`src/rtl/shift_reg_universal_if.sv`:
```
`default_nettype none
// ============================================================================
// Module   : shift_reg_universal_if
// Purpose  : Bundles the control, serial and parallel signals of the universal
//            shift register into one interface.
// Signals  : en, mode[1:0], sdi_left, sdi_right, rotate, pdi[WIDTH-1:0] (to reg)
//            pdo[WIDTH-1:0], sdo_left, sdo_right, shift_cnt[CNT_W-1:0],
//            frame_done (from reg)
// Modports : master - drives controls/data, observes results
//            slave  - the shift register itself
// Revision : 1.0 - initial release
// ============================================================================
interface shift_reg_universal_if #(
  parameter int WIDTH = 8
);
  localparam int CNT_W = $clog2(WIDTH);

  logic             en;
  logic [1:0]       mode;
  logic             sdi_left;
  logic             sdi_right;
  logic             rotate;
  logic [WIDTH-1:0] pdi;
  logic [WIDTH-1:0] pdo;
  logic             sdo_left;
  logic             sdo_right;
  logic [CNT_W-1:0] shift_cnt;
  logic             frame_done;

  modport master (
    output en, mode, sdi_left, sdi_right, rotate, pdi,
    input  pdo, sdo_left, sdo_right, shift_cnt, frame_done
  );

  modport slave (
    input  en, mode, sdi_left, sdi_right, rotate, pdi,
    output pdo, sdo_left, sdo_right, shift_cnt, frame_done
  );
endinterface
`default_nettype wire

```
`src/rtl/shift_reg_universal.sv`:
```
`default_nettype none
// ============================================================================
// Module   : shift_reg_universal
// Purpose  : WIDTH-bit universal shift register: hold, shift right, shift
//            left, parallel load, with a frame counter that pulses frame_done
//            after every WIDTH shifts (either direction counts).
// Ports    : clk   - rising-edge clock
//            reset - asynchronous active-high reset
//            bus   - shift_reg_universal_if.slave (controls, serial/parallel
//                    data in, pdo/sdo_*/shift_cnt/frame_done out)
// Options  : SHIFT_REG_ROTATE_EN - when defined, rotate=1 recirculates the
//            outgoing bit instead of taking sdi_left/sdi_right.
// Revision : 1.0 - initial release
// ============================================================================
module shift_reg_universal #(
  parameter int WIDTH = 8
) (
  input  wire logic             clk,
  input  wire logic             reset,
  shift_reg_universal_if.slave  bus
);
  localparam int CNT_W = $clog2(WIDTH);

  localparam logic [1:0]       c_mode_shr  = 2'b01;
  localparam logic [1:0]       c_mode_shl  = 2'b10;
  localparam logic [1:0]       c_mode_load = 2'b11;
  localparam logic [CNT_W-1:0] c_cnt_last  = CNT_W'(WIDTH - 1);

  logic [WIDTH-1:0] sr_q, sr_d;
  logic [CNT_W-1:0] cnt_q, cnt_d;
  logic             fd_q, fd_d;
  logic             w_in_msb;   // bit entering at the MSB on a right shift
  logic             w_in_lsb;   // bit entering at the LSB on a left shift

`ifdef SHIFT_REG_ROTATE_EN
  assign w_in_msb = bus.rotate ? sr_q[0]       : bus.sdi_left;
  assign w_in_lsb = bus.rotate ? sr_q[WIDTH-1] : bus.sdi_right;
`else
  // rotate stays on the interface but has no effect in this build.
  logic w_unused_rotate;
  assign w_unused_rotate = bus.rotate;
  assign w_in_msb        = bus.sdi_left;
  assign w_in_lsb        = bus.sdi_right;
`endif

  always_comb begin
    logic w_shift;
    sr_d    = sr_q;
    cnt_d   = cnt_q;
    fd_d    = 1'b0;
    w_shift = 1'b0;
    if (bus.en) begin
      case (bus.mode)
        c_mode_shr: begin
          sr_d    = {w_in_msb, sr_q[WIDTH-1:1]};
          w_shift = 1'b1;
        end
        c_mode_shl: begin
          sr_d    = {sr_q[WIDTH-2:0], w_in_lsb};
          w_shift = 1'b1;
        end
        c_mode_load: begin
          // A load abandons any partially shifted frame.
          sr_d  = bus.pdi;
          cnt_d = '0;
        end
        default: ;
      endcase
      if (w_shift) begin
        if (cnt_q == c_cnt_last) begin
          cnt_d = '0;
          fd_d  = 1'b1;
        end else begin
          cnt_d = cnt_q + CNT_W'(1);
        end
      end
    end
  end

  always_ff @(posedge clk or posedge reset) begin
    if (reset) begin
      sr_q  <= '0;
      cnt_q <= '0;
      fd_q  <= 1'b0;
    end else begin
      sr_q  <= sr_d;
      cnt_q <= cnt_d;
      fd_q  <= fd_d;
    end
  end

  assign bus.pdo        = sr_q;
  assign bus.sdo_left   = sr_q[WIDTH-1];
  assign bus.sdo_right  = sr_q[0];
  assign bus.shift_cnt  = cnt_q;
  assign bus.frame_done = fd_q;
endmodule
`default_nettype wire

```
`src/flat_wrapper.sv`:
```
// flat-port wrapper written by rule: the top's interface ports become plain ports
module shift_reg_universal_flat 
#(
  parameter int WIDTH = 8
)
  (clk, reset, bus_en, bus_mode, bus_sdi_left, bus_sdi_right, bus_rotate, bus_pdi, bus_pdo, bus_sdo_left, bus_sdo_right, bus_shift_cnt, bus_frame_done);
  shift_reg_universal_if #(.WIDTH(WIDTH)) bus_i ();
  input  wire logic clk;
  input  wire logic reset;
  input wire logic [$bits(bus_i.en)-1:0] bus_en;
  input wire logic [$bits(bus_i.mode)-1:0] bus_mode;
  input wire logic [$bits(bus_i.sdi_left)-1:0] bus_sdi_left;
  input wire logic [$bits(bus_i.sdi_right)-1:0] bus_sdi_right;
  input wire logic [$bits(bus_i.rotate)-1:0] bus_rotate;
  input wire logic [$bits(bus_i.pdi)-1:0] bus_pdi;
  output wire logic [$bits(bus_i.pdo)-1:0] bus_pdo;
  output wire logic [$bits(bus_i.sdo_left)-1:0] bus_sdo_left;
  output wire logic [$bits(bus_i.sdo_right)-1:0] bus_sdo_right;
  output wire logic [$bits(bus_i.shift_cnt)-1:0] bus_shift_cnt;
  output wire logic [$bits(bus_i.frame_done)-1:0] bus_frame_done;
  assign bus_i.en = bus_en;
  assign bus_i.mode = bus_mode;
  assign bus_i.sdi_left = bus_sdi_left;
  assign bus_i.sdi_right = bus_sdi_right;
  assign bus_i.rotate = bus_rotate;
  assign bus_i.pdi = bus_pdi;
  assign bus_pdo = bus_i.pdo;
  assign bus_sdo_left = bus_i.sdo_left;
  assign bus_sdo_right = bus_i.sdo_right;
  assign bus_shift_cnt = bus_i.shift_cnt;
  assign bus_frame_done = bus_i.frame_done;
  shift_reg_universal #(.WIDTH(WIDTH)) u_core (.clk(clk), .reset(reset), .bus(bus_i));
endmodule
```
`config.mk`:
```
export PLATFORM = asap7
export DESIGN_NAME = shift_reg_universal_flat
export DESIGN_NICKNAME = d
export VERILOG_FILES = /design/src/rtl/shift_reg_universal_if.sv /design/src/rtl/shift_reg_universal.sv /design/src/flat_wrapper.sv
export SDC_FILE = /design/constraint.sdc
export NUM_CORES = 1
export LEC_CHECK = 0
export BUFFER_PORTS_ARGS = -buffer_cell BUFx2_ASAP7_75t_R
export CORE_UTILIZATION = 34
export CORNER = BC
export CTS_CLUSTER_DIAMETER = 15
export DETAILED_ROUTE_END_ITERATION = 7
export GPL_TIMING_DRIVEN = 1
export MAX_ROUTING_LAYER = M5
export PLACE_DENSITY = 0.61
export SYNTH_ARGS = -nofsm -noshare
export SYNTH_HDL_FRONTEND = slang
export SYNTH_SLANG_ARGS = --single-unit
```
`constraint.sdc`:
```
# times in ps, capacitances in fF
create_clock -name clk -period 220 [get_ports clk]
set_input_delay 22 -clock clk [delete_from_list [all_inputs] [get_ports clk]]
set_output_delay 22 -clock clk [all_outputs]
set_load 2 [all_outputs]
```
Word-level counts from Yosys, hierarchy flattened --
Index checks and enable logic that the tools add are counted.
Cells by class: eq/ne operators 4, multipliers 0, reduce and logical (&&, ||, !) cells 5, bitwise operators 0, shift operators 0, div/mod/pow operators 0, muxes and demuxes 9, order comparisons 0, $add $sub $neg 1
Operators by type and width (number):
- $pmux 8 s3 | 1
- $mux 3 | 3
- $mux 1 | 5
- $eq 2x2->1 const B | 2
- $reduce_and 2->1 | 2
- $add 3x1->3 const B | 1
- $eq 3x3->1 const B | 1
- $reduce_bool 3->1 | 1
- $eq 2x1->1 const B | 1
- $reduce_bool 2->1 | 1
- $reduce_or 2->1 | 1
Word-level totals: memory bits (writable) 0, memories kept 0, bits in read-only memories 0, bits in latches 0, bits in registers 12

Depth between registers and ports, before layout --
Gate-level depths: netlist of the first run.
depth after elaboration 6, depth in mapped cells 5, mapped depth without buffers 4

Worst setup path after synthesis of the first run --
OpenSTA, ideal clock, no wires.
path type register -> register, start register u_core.cnt_q[0] (netlist: u_core.bus.shift_cnt[0]), end register u_core.cnt_q[2] (netlist: u_core.bus.shift_cnt[2]), cell stages (with the launch flop) 5, slack 100.1 ps, setup time 15.4 ps, arrival time 104.5 ps, required time 204.6 ps, clock period less this slack 119.9 ps, cells stage by stage DFFASRHQNx1 OR3x1 INVx1 MAJx2 AOI22x1
On the way: longest elaborated chain between the ends 3, elaborated cells between the ends (all ways) 4, those cells by class 1 x add/sub; 1 x eq/ne; 2 x mux
Ends and longest elaborated chain:
- start: declaration | line shift_reg_universal.sv:30 | logic [CNT_W-1:0] cnt_q, cnt_d;
- start signal: assignment | line shift_reg_universal.sv:87 | cnt_q <= cnt_d;
- $add 3x1->3 / $eq 3x3->1 (equally long branches) | line shift_reg_universal.sv:74, shift_reg_universal.sv:70
- $mux 3 * | line shift_reg_universal.sv:70 | if (cnt_q == c_cnt_last) begin
- $mux 3 * | line shift_reg_universal.sv:69 | if (w_shift) begin
Every way passes the cells marked *; elsewhere a longest branch is shown, timed or not. A chain may end at the register's enable or synchronous reset.

Worst setup path in the final report of the first run --
start register u_core.cnt_q[0] (netlist: u_core.bus.shift_cnt[0]), end output bus_shift_cnt[0]
RTL lines:
- end: declaration | line flat_wrapper.sv:19 | output wire logic [$bits(bus_i.shift_cnt)-1:0] bus_shift_cnt;
No word-level cell between the ends.

==> reports/results.txt, run 1 <==
The flow ran to the end, and the final reports show no timing, DRC or antenna violations. The worst hold path belongs to the class input port to async pin. Dividing the detail-routed wire length by the instance count gives 1.39 µm. TritonCTS built the clock tree. Of all nets on the critical path, the largest fanout is 6.

For this run, the top clock speed supported by timing is 7070 MHz. After clock tree synthesis, the clock-pin slew on the worst setup and hold paths is 18 ps. The run gives 0 as the count of hold buffers inserted by post-cts repair. The total detailed-routing wirelength is 223 µm, and the number of CTS-inserted buffers is 3.

The initial utilization of the core area, before any placement, comes to 35.7%. For the worst setup path, the data required time is 198 ps. After synthesis the netlist holds a flip-flop and latch count of 12. Setup repair after global routing left no endpoint under its margin.

In this run, post-CTS repair resized a total of 0 instances. The first-pass GRT wire length is 377 µm, and the synthesis-to-layout area growth is 33.0%. The total power draw was 270 µW. The number of nets with antenna violations after detailed routing came out at 0. The most instantiated flip-flop cell in the synthesis netlist is DFFASRHQNx1. After the first detailed-routing iteration, the DRC count stood at 41. The critical path is of the flop to output port type. The floorplan step set the die width to 7.64 µm. Detailed-route vias per instance: 5.42. For the post-detailed-placement half-perimeter wirelength, the log shows 168 µm.

Across every metal layer, demand over resource in global routing totals 6.57%. Among all cell types in the netlist, the one instantiated most often is INVx1. In this run the vertical extent of the chip is 7.64 µm. The final RePlAce weighted congestion was 0.490. The count of buffers inserted at the top-level ports is 28.

The cell accounting for the most synthesized area is DFFASRHQNx1. Clock tree synthesis selected as its root buffer the cell BUFx2. The proportion of layout cells with a drive suffix above 1 is 41.7%. The final routed DRC violation total came out at 0.

The die covers 58.4 µm². The number of cells on the worst reg-to-reg path is 4. The tools report the buffer depth of the longest clock path as 2. Hold is met by 4.89 ps.

For the pin with the worst max-slew slack, the measured transition is 73.1 ps. The largest single stage delay on the critical path is 57 ps. The signal on the critical path passes through INVx1 > BUFx2. For the clock latency on the worst-skew pair, the log shows 30 ps. After synthesis, the cell types taking the most area are DFFASRHQNx1 42%, AO32x1 7.5%, AO21x1 6.5%. Detailed routing inserted a total of 867 vias. Headroom to the max-slew limit came out at 77.2%.

In the synthesized netlist, the cells that appear most often are 16 x INVx1, 12 x DFFASRHQNx1, 8 x AO21x1. The clock net in this run drives a total of 12 sinks. The worst setup path is captured at an output port. The count of buffers added by post-CTS timing repair for setup was 0; the via count of the first global-routing pass was 874. Setup violations remaining at the end of the flow were counted as 0. Final critical path time including I/O delays and setup: 141 ps.

Synthesis produced 82 cells. For this run, the register share of the synthesized area comes to 42.0%. The core region is 30.3 µm². The top-level port count came out at 30. The logs give 8.17 mV for the maximum ir drop on the vdd rail and 10.8 µm² for the post-synth design cell area.

The run gives 0.00657 µW as the leakage component of the power. The worst setup path is launched from a flop. At the end of the flow, the number of nets in the layout was 137.

The final max-slew violation count came out at 0. The number of levels in the clock H-tree is 1. The share of the cycle needed by the critical path after routing was 64.3%; the count of antenna diodes in the layout was 0. The largest individual stage delay along the critical path comes from the cell DFFASRHQNx1. Global routing finished with a remaining overflow of 0.

The average footprint of a synthesized cell is 0.132 µm², and the proportion of register bits with asynchronous set or reset after synthesis is 100%. Entering global routing, the biggest net connects 16 pins. Endpoint arrival time on the critical path: 119 ps. The final clock skew was 1.97 ps; the count of warnings emitted by yosys was 1. The logs give 0 for the number of endpoints with negative hold slack in the final report and 0 ps for the setup TNS. The share of the synthesized area in the top cell type is 42.0%, and the standard-cell row count is 20. In this run the power density over the cells is 18700 nW/µm². The logs give 24 for the number of distinct library cells after synthesis and 2 for the number of detailed-routing iterations run before antenna repair.

Max-cap violations in this run came to 0.
-- path summary, 6_finish.rpt --
path | slack, ps | endpoint | start
worst max-delay path | 79 | bus_shift_cnt[0] | u_core.bus.shift_cnt[0]
worst min-delay path | 5 | u_core.bus.shift_cnt[2] | reset
max in group asynchronous | 201 | u_core.bus.pdo[6] | reset
worst min register to register | 40 | u_core.bus.pdo[7] | u_core.bus.pdo[7]
worst max register to register | 94 | u_core.bus.shift_cnt[2] | u_core.bus.shift_cnt[0]
min in group clk | 10 | u_core.bus.shift_cnt[2] | bus_en
-- critical path: cells and delay by family (launching register included) --
family	cells	cell delay, ps
flops	1	57
buf+inv	2	32
-- per-layer routing --
layer / GRT usage, % / wire length, µm / vias up
M7: - / 0 / -
M3: 9.65 / 108 / 39
M6: - / 0 / 0
M5: 2.96 / 17 / 0
M1: - / - / 338
M2: 10.7 / 85 / 465
M4: 1.55 / 11 / 25
-- through the flow --
step | instance area [µm²] | util (%) | setup slack (ps) | instances
2_1_floorplan | 11.3 | - | 100 | 93
3_3_place_gp | 14.0 | 46.2 | 74.5 | 156
3_5_place_dp | 14.0 | 46.2 | 73.9 | 156
4_1_cts | 14.4 | 47.5 | 77.7 | 160
5_1_grt | 14.4 | 47.5 | 73.5 | 160
6_report | 14.4 | 47.5 | 78.6 | 160
-- power breakdown --
part | internal (µW) | total [µW] | switching, µW
Clock | 38.7 | 67.3 | 28.6
Sequential | 88.4 | 104 | 15.4
Combinational | 48.6 | 98.7 | 50.1
-- final cells by class --
cell class / count / area [µm²]
Clock buffer: 4 / 0.394
Fill cell: 170 / 15.9
Inverter: 17 / 0.773
Multi-Input combinational cell: 47 / 4.96
Sequential cell: 12 / 4.55
Tap cell: 40 / 1.17
Tie cell: 12 / 0.525
Timing Repair Buffer: 28 / 2.04
-- sequential cells by signal (all words and copies together) (netlist names) --
| register | cells |
|---|---|
| u_core.bus.shift_cnt | 3 |
| u_core.bus.frame_done | 1 |
| u_core.bus.pdo | 8 |
-- cells in the final DEF (no fill, tap or decap) --
cell and count:
AND3x1 1, DFFASRHQNx1 12, INVx3 1, BUFx8 1, MAJx2 2, OR3x1 2
OAI21x1 1, TIEHIx1 12, AO32x1 7, XOR2x2 1, AO21x1 8, AOI21x1 4
OR2x2 1, NAND3x1 1, BUFx2 31, OA21x2 4, INVx1 16, NOR2x1 1
AO33x2 1, NAND2x1 4, AO21x2 2, NOR2x2 1, AOI22x1 1, AND2x2 5
-- cell families (layout without fill, tap and decap cells) --
| kind of cell | count (synthesis) | count (layout) | share of synthesized area, % |
|---|---|---|---|
| AOI/OAI and AO/OA | 28 | 28 | 27.7 |
| and+or+nand+nor | 16 | 16 | 14.1 |
| adders and majority gates | 2 | 2 | 2.42 |
| buffers and inverters | 22 | 49 | 11.8 |
| other | 1 | 12 | 0.404 |
| xor gates and xnor gates | 1 | 1 | 1.48 |
| DFF | 12 | 12 | 42.0 |
(Power assumes the default switching activity.)
==> run 2: changes to the inputs <==
ABC_AREA = 1   (was unset)
clock period = 135 ps   (was 220 ps; I/O delays follow)
==> reports/results.txt, run 2 <==
The via count came out at 866 (was 867). Count of buffers inserted at the top-level ports: 28 (unchanged). The final-layout fill cell count came out at 180 (was 170).

The proportion of register bits with asynchronous set or reset after synthesis was 100% (unchanged). Most frequent cells in the layout: 42 x BUFx2, 21 x AOI21x1, 13 x INVx1 (was 31 x BUFx2, 16 x INVx1, 12 x DFFASRHQNx1, 12 x TIEHIx1, 8 x AO21x1). The flow ran to the end, and the final reports show no timing, DRC or antenna violations. The average footprint of a synthesized cell is 0.139 µm² (was 0.132 µm²), and the required time of the worst setup path is 122 ps (was 198 ps). The tools report the number of nets with antenna violations after detailed routing as 0 (unchanged). For the power share of the sequential group, the log shows 36.3% (was 38.5%).

The logs give 285 µW (was 176 µW) for the internal power and 30 (unchanged) for the top-level port count. The number of CTS-inserted buffers was 3 (unchanged). The worst path in the final design needs a cycle of 130 ps, including I/O delays and setup. The first-pass GRT wire length was 381 µm (was 377 µm); the largest fanout on the critical path was 3 (was 6). The M4 wire length came out at 16 µm (was 11 µm).

The global router's overall resource usage is 6.50% (was 6.57%). The detailed-route vias per instance was 4.92 (was 5.42). Capture point of the worst path: bus_shift_cnt[1] (was bus_shift_cnt[0]). The M2 wire length was 86 µm (was 85 µm). The leakage component of the power was 0.00726 µW (was 0.00657 µW); the setup slack of the critical path after layout was 5.12 ps (was 78.6 ps). For the area of all sequential standard cells, the log shows 4.55 µm² (unchanged). The tools report the slack of the worst reg-to-reg path as 22 ps (was 94 ps).

The run gives 1.40 ps (was 1.97 ps) as the final clock skew. Number of detailed-routing iterations run before antenna repair: 2 (unchanged). Sequential area share after synthesis: 39.8% (was 42.0%). The most frequent standard cell in the layout excluding fill and tap cells is BUFx2 (unchanged). Pin count of the biggest net entering global routing: 17 (was 16). Synth area leaders: DFFASRHQNx1 40%, AOI21x1 21%, AOI22x1 7.7% (was DFFASRHQNx1 42%, AO32x1 7.5%, AO21x1 6.5%). Slowest cell on the critical path: DFFASRHQNx1 (unchanged).

Crit-path cells: INVx1 > BUFx2 (unchanged). The proportion of layout cells with a drive suffix above 1 came out at 44.8% (was 41.7%). Cell family contributing the most delay on the critical path: flip-flops (unchanged). The critical register-to-register path endpoint was u_core.bus.shift_cnt[1] (was u_core.bus.shift_cnt[2]). The total detailed-routing wirelength was 220 µm (was 223 µm); the initial standard-cell utilization of the core was 35.2% (was 35.7%). Source of the worst register-to-register timing path: u_core.bus.shift_cnt[0] (unchanged). The run gives 15.4% (was 24.9%) as the clock network power share.

Setup repair after global routing left no endpoint under its margin. Number of endpoints with negative hold slack in the final report: 0 (unchanged). The final RePlAce weighted congestion was 0.541 (was 0.490). The die outline height works out to 7.79 µm (was 7.64 µm). The run gives 116 ps (was 119 ps) as the endpoint arrival time on the critical path.

The tools report the worst min-delay path startpoint as bus_en. The number of flip-flops under the largest register name is 8 (unchanged), and the path length in cells of the critical path is 2 (unchanged). The post-synthesis register bit count is 12 (unchanged). The power per unit of standard cell area was 29400 nW/µm² (was 18700 nW/µm²); the final routed DRC violation total was 0 (unchanged). The combinational group share of total power was 48.4% (was 36.6%). Critical setup path kind: flop to output port (unchanged).

TritonCTS built the clock tree. The initial DRC count was 12 (was 41); the share of the cycle needed by the critical path after routing was 96.2%. The worst slew margin relative to its limit was 76.4% (was 77.2%). The logs give 0 (unchanged) for the count of antenna diodes in the layout and 0 (unchanged) for the final max-slew violation count. The maximum ir drop on the vdd rail was 14.4 mV (was 8.17 mV).

The logs give 7700 MHz for the highest clock rate and 12 (unchanged) for the number of sinks handled by clock tree synthesis. The worst-case reg-to-reg path depth was 4 (unchanged). The class of the most critical hold timing path is input port to flop (was input port to async pin). Post-CTS clock slew at the launch and capture registers of the worst setup and hold paths: 15 ps (was 18 ps). The synthesis-to-layout area growth was 40.2% (was 33.0%); the floorplan die area was 60.7 µm² (was 58.4 µm²). The setup violation total in the final timing report is 0 (unchanged), and the share of the synthesized area in the top cell type is 39.8% (was 42.0%). The number of distinct library cells after synthesis was 16 (was 24). The logs give 928 (was 874) for the via count of the first global-routing pass and 176 µm (was 168 µm) for the post-detailed-placement half-perimeter wirelength.

The worst setup path startpoint was u_core.bus.shift_cnt[1] (was u_core.bus.shift_cnt[0]). The number of buffers and inverters on the critical path is 2 (unchanged). The tools report the buffer depth of the longest clock path as 2 (unchanged). Most frequent cells after synthesis: 21 x AOI21x1, 13 x INVx1, 12 x DFFASRHQNx1 (was 16 x INVx1, 12 x DFFASRHQNx1, 8 x AO21x1). The setup TNS is 0 ps (unchanged), and the routed length on M3 is 102 µm (was 108 µm).

The global route total overflow was 0 (unchanged); the peak per-stage delay on the critical path was 49 ps (was 57 ps). For the area taken by multi-input logic gates, the log shows 5.66 µm² (was 4.96 µm²). The slew at the pin closest to its max-slew limit came out at 75.5 ps (was 73.1 ps). Post-synth design cell area: 11.4 µm² (was 10.8 µm²).

The mean routed wirelength per cell is 1.25 µm (was 1.39 µm). The element type at the critical path end was an output port (unchanged). The switching portion of total power is 39.4% (was 34.9%). The most instantiated library cell after synthesis was AOI21x1 (was INVx1). Library cell used as clock root buffer: BUFx2 (unchanged). The number of levels in the clock H-tree was 1 (unchanged); the max-cap violation count was 0 (unchanged).

The post-synthesis instance total is 82 (unchanged), and the horizontal die dimension is 7.79 µm (was 7.64 µm). The most instantiated flip-flop cell in the synthesis netlist is DFFASRHQNx1 (unchanged). Kind of launch point of the worst setup path: a flop (unchanged). The tools report the count of warnings emitted by yosys as 1 (unchanged). The floorplan core area was 32.5 µm² (was 30.3 µm²). The cell accounting for the most synthesized area was DFFASRHQNx1 (unchanged). The total number of nets in the final design came out at 152 (was 137). The logs give 0 (unchanged) for the number of gates resized after cts and 21 (was 20) for the standard-cell row count. The switching power is 185 µW (was 94.1 µW). The worst setup timing slack at the placement stage came out at 15.4 ps (was 73.9 ps). The run gives 30 ps (about the same) as the clock latency on the worst-skew pair.
run 2: how the worst min path moves through the flow:
| stage | depth (start not counted) | slack (ps) | end |
|---|---|---|---|
| 3_3_place_gp | 3 | 28 | u_core.bus.pdo[7] |
| 2_1_floorplan | 1 | 15 | u_core.bus.frame_done |
| 5_1_grt | 3 | 2 | u_core.bus.shift_cnt[0] |
| 3_5_place_dp | 3 | 28 | u_core.bus.pdo[6] |
| 6_report | 3 | 2 | u_core.bus.shift_cnt[0] |
| 4_1_cts | 3 | 2 | u_core.bus.shift_cnt[0] |
run 2: per-stage QoR:
stage	util (%)	hold slack (ps)	power, µW	area (µm²)	std cells
final	49.3	2.49	470	16.0	176
after global routing	49.3	2.36	489	16.0	176
after CTS	49.3	1.84	474	16.0	176
after detailed placement	45.9	28.5	389	14.9	161
after global placement	45.9	28.0	387	14.9	161
after floorplan	-	14.6	331	11.9	93
run 2: timing repair:
| item | in CTS | in global routing |
|---|---|---|
| endpoints found under the hold margin | 17 | 0 |
| endpoints found under the setup margin | 1 | 0 |
| hold buffers | 11 | 0 |
| setup buffers | 1 | 0 |
run 2: kinds of logic (layout without fill, tap and decap cells):
group                     Yosys count  in the layout  share of synthesized area, %
AOI/OAI and AO/OA                  29             29                          31.2
other                               1             12                         0.383
and+or+nand+nor                    19             19                          15.6
xor gates and xnor gates            2              2                          2.81
DFF                                12             12                          39.8
buffers and inverters              19             60                          10.2
run 2: worst reg2reg max path, stage by stage (launching register included):
cell and delay, ps:
DFFASRHQNx1 44, BUFx3 17, XOR2x2 24, NAND2x1 7
OAI21x1 9
run 2: metal layers:
layer | global-route usage (%) | vias to the layer above | part of all wire [%]
M3 | 9.48 | 47 | 46
M2 | 10.9 | 447 | 39
M5 | 2.40 | 0 | 6.4
M6 | - | 0 | 0
M1 | - | 354 | -
M7 | - | - | 0
M4 | 1.75 | 18 | 7.3
run 2: layout make-up:
type	count	area share [%]
tie	12	3.28
multi-input combinational	50	35.3
sequential	12	28.4
clock buffer	3	1.37
timing repair buffer	43	19.9
inverter	14	4.01
tap	42	7.65
run 2: power by group through the flow:
stage	Combinational [µW]	Sequential (µW)	Clock (µW)
after global placement	213	174	0
after detailed placement	214	175	0
after floorplan	154	177	0
final	227	170	72.3
after CTS	230	171	73.6
after global routing	239	173	77.8
==> run 3: changes to the inputs <==
BUFFER_PORTS_ARGS = unset   (was -buffer_cell BUFx2_ASAP7_75t_R)
DONT_BUFFER_PORTS = 1   (was unset)
PLACE_DENSITY = 0.52   (was 0.61)
TNS_END_PERCENT = 1   (was unset)
==> reports/results.txt, run 3 (synthesized netlist as in run 2, its figures left out) <==
The worst slew margin relative to its limit was 86.9% (was 76.4%); the M2 wire length was 74 µm (was 86 µm). The class of the most critical hold timing path was input port to flop (unchanged). The number of detailed-routing iterations run before antenna repair is 2 (unchanged).

The tools report the max-cap violation count as 0 (unchanged). The cell family contributing the most delay on the critical path is buffers and inverters (was flip-flops). Top-level port count: 30 (unchanged). The most frequent standard cell in the layout excluding fill and tap cells was BUFx2 (unchanged). The leakage component of the power is 0.00664 µW (was 0.00726 µW). The initial standard-cell utilization of the core was 35.2% (unchanged); the largest fanout on the critical path was 3 (unchanged). For the global router's overall resource usage, the log shows 6.58% (was 6.50%). The library cell used as clock root buffer was BUFx2 (unchanged). Setup repair after global routing left no endpoint under its margin.

The count of buffers inserted at the top-level ports is 0 (was 28). The number of flip-flops under the largest register name was 8 (unchanged); the M4 wire length was 24 µm (was 16 µm). Power per unit of standard cell area: 29200 nW/µm² (was 29400 nW/µm²). The critical setup path kind is flop to flop (was flop to output port). The final routed DRC violation total was 0 (unchanged); the synthesis-to-layout area growth was 31.8% (was 40.2%). The standard-cell row count was 21 (unchanged); the worst-case reg-to-reg path depth was 5 (was 4). The final critical path time including I/O delays and setup came out at 125 ps (was 130 ps).

The run gives 5.66 µm² (unchanged) as the area taken by multi-input logic gates. Crit-path cells: INVx1 > AOI22x1 > BUFx2 > AOI21x1 > BUFx2 (was INVx1 > BUFx2). The clock network power share was 16.4% (was 15.4%); the number of nets with antenna violations after detailed routing was 0 (unchanged). The worst hold path stage count works out to 3 (unchanged).

The final RePlAce weighted congestion was 0.515 (was 0.541). The buffer depth of the longest clock path is 2 (unchanged), and the number of levels in the clock H-tree is 1 (unchanged). The run gives 841 (was 866) as the via count. The logs give 12 (unchanged) for the number of sinks handled by clock tree synthesis and 226 µm (was 220 µm) for the total detailed-routing wirelength. TritonCTS built the clock tree. The tools report the floorplan die area as 60.7 µm² (unchanged).

The tools report the setup violation total in the final timing report as 0 (unchanged). The share of the cycle needed by the critical path after routing came out at 92.8% (was 96.2%). The slowest cell on the critical path is DFFASRHQNx1 (unchanged). The pin count of the biggest net entering global routing is 13 (was 17), and the combinational group share of total power is 44.6% (was 48.4%). Among the stages of the critical path, the cell type that occurs most often is BUFx2. The tools report the element type at the critical path end as a flop (was an output port).

Post-detailed-placement half-perimeter wirelength: 170 µm (was 176 µm). The tools report the source of the worst register-to-register timing path as u_core.bus.pdo[1] (was u_core.bus.shift_cnt[0]). The number of buffers and inverters on the critical path is 3 (was 2), and the horizontal die dimension is 7.79 µm (unchanged). The die outline height is 7.79 µm (unchanged), and the required time of the worst setup path is 152 ps (was 122 ps). The run gives 39.0% (was 36.3%) as the power share of the sequential group.

The highest clock rate came out at 7980 MHz (was 7700 MHz). The run gives 0 ps (unchanged) as the setup TNS. The area of all sequential standard cells is 4.55 µm² (unchanged). For the count of buffers added by post-CTS timing repair for setup, the log shows 0 (was 1).

The endpoint of the worst hold-timing path is u_core.bus.shift_cnt[1] (was u_core.bus.shift_cnt[0]). The slew at the pin closest to its max-slew limit was 41.9 ps (was 75.5 ps); the clock latency on the worst-skew pair was 30 ps (about the same). Worst min-delay path startpoint: bus_en (unchanged).

The mean routed wirelength per cell works out to 1.39 µm (was 1.25 µm). The initial DRC count was 2 (was 12). The final hold slack was 0.970 ps (was 2.49 ps); the total number of nets in the final design was 139 (was 152). The tools report the kind of launch point of the worst setup path as a flop (unchanged). The logs give 0 (unchanged) for the number of endpoints with negative hold slack in the final report and 368 µm (was 381 µm) for the first-pass GRT wire length. The tools report the slack of the worst reg-to-reg path as 10 ps (was 22 ps).

The final max-slew violation count was 0 (unchanged); the proportion of layout cells with a drive suffix above 1 was 38.8% (was 44.8%). The logs give 264 µW (was 285 µW) for the internal power and 13.2 mV (was 14.4 mV) for the maximum ir drop on the vdd rail. The detailed-route vias per instance works out to 5.16 (was 4.92). Via count of the first global-routing pass: 838 (was 928). The logs give 194 (was 180) for the final-layout fill cell count and 3 (unchanged) for the number of CTS-inserted buffers. The global route total overflow was 0 (unchanged). Most frequent cells in the layout: 30 x BUFx2, 21 x AOI21x1, 13 x INVx1 (was 42 x BUFx2, 21 x AOI21x1, 13 x INVx1).

The run finished with clean final reports. The switching portion of total power was 40.0% (was 39.4%). The switching power is 176 µW (was 185 µW), and the post-CTS clock slew at the launch and capture registers of the worst setup and hold paths is 16 ps (was 15 ps).

The run gives 46.4% (was 49.3%) as the end-of-flow core utilization. The endpoint arrival time on the critical path is 142 ps (was 116 ps), and the routed length on M3 is 108 µm (was 102 µm). The floorplan core area is 32.5 µm² (unchanged). The tools report the count of antenna diodes in the layout as 0 (unchanged). The run gives 1.66 ps (was 1.40 ps) as the final clock skew. The peak per-stage delay on the critical path is 44 ps (was 49 ps). The tools report the critical register-to-register path endpoint as u_core.bus.pdo[0] (was u_core.bus.shift_cnt[1]).
run 3: cell count changes in the layout (fill, tap and decap cells not counted):
cell   delta
BUFx2    -12
BUFx3     -1
run 3: routing by layer:
metal,up-vias,part of all wire (%),GRT usage [%]
M3,49,48,9.90
M5,0,7.5,2.33
M1,328,-,-
M4,25,11,3.15
M7,-,0,-
M6,0,0,-
M2,439,33,9.47
run 3: power by group through the flow:
stage / Clock (µW) / Sequential, µW / Combinational [µW]
finish: 72.2 / 172 / 196
detailed placement: 0 / 175 / 168
global placement: 0 / 174 / 167
floorplan: 0 / 177 / 154
CTS: 73.5 / 172 / 197
global route: 78.6 / 174 / 207
run 3: layout make-up:
type	count	share of cell area, %
well taps	42	8.14
tie cells	12	3.49
flip-flops and latches	12	30.2
repair buffers	30	14.8
clock buffers	3	1.45
inverters	14	4.26
multi-input cells	50	37.6
run 3: how the worst max path moves through the flow:
stage                             from                      end  slack (ps)  cells past startpoint
2_1_floorplan  u_core.bus.shift_cnt[0]  u_core.bus.shift_cnt[1]          19                      3
3_3_place_gp   u_core.bus.shift_cnt[0]  u_core.bus.shift_cnt[2]          28                      4
3_5_place_dp   u_core.bus.shift_cnt[0]  u_core.bus.shift_cnt[2]          27                      4
4_1_cts              u_core.bus.pdo[1]        u_core.bus.pdo[0]          10                      5
5_1_grt              u_core.bus.pdo[1]        u_core.bus.pdo[0]           6                      5
6_report             u_core.bus.pdo[1]        u_core.bus.pdo[0]          10                      5
run 3: worst reg2reg max path, stage delays in order, from the launching register on:
cell and delay [ps]:
DFFASRHQNx1 44, INVx1 21, AOI22x1 11, BUFx2 16
AOI21x1 8, BUFx2 13
run 3: repair_timing:
action | 4_1_cts | 5_1_grt
resized for setup | 0 | 0
setup endpoints to repair | 0 | 0
hold buffers | 26 | 1
hold endpoints to repair | 22 | 1
run 3: stage by stage:
step                      instance area (µm²)  setup slack, ps  total power [µW]  instances
final                                    15.0             9.72               440        163
after global routing                     15.0             6.02               459        163
after CTS                                15.0             9.54               443        162
after detailed placement                 12.9             27.0               343        133
after global placement                   12.9             27.8               342        133
after floorplan                          11.9             19.4               331         93
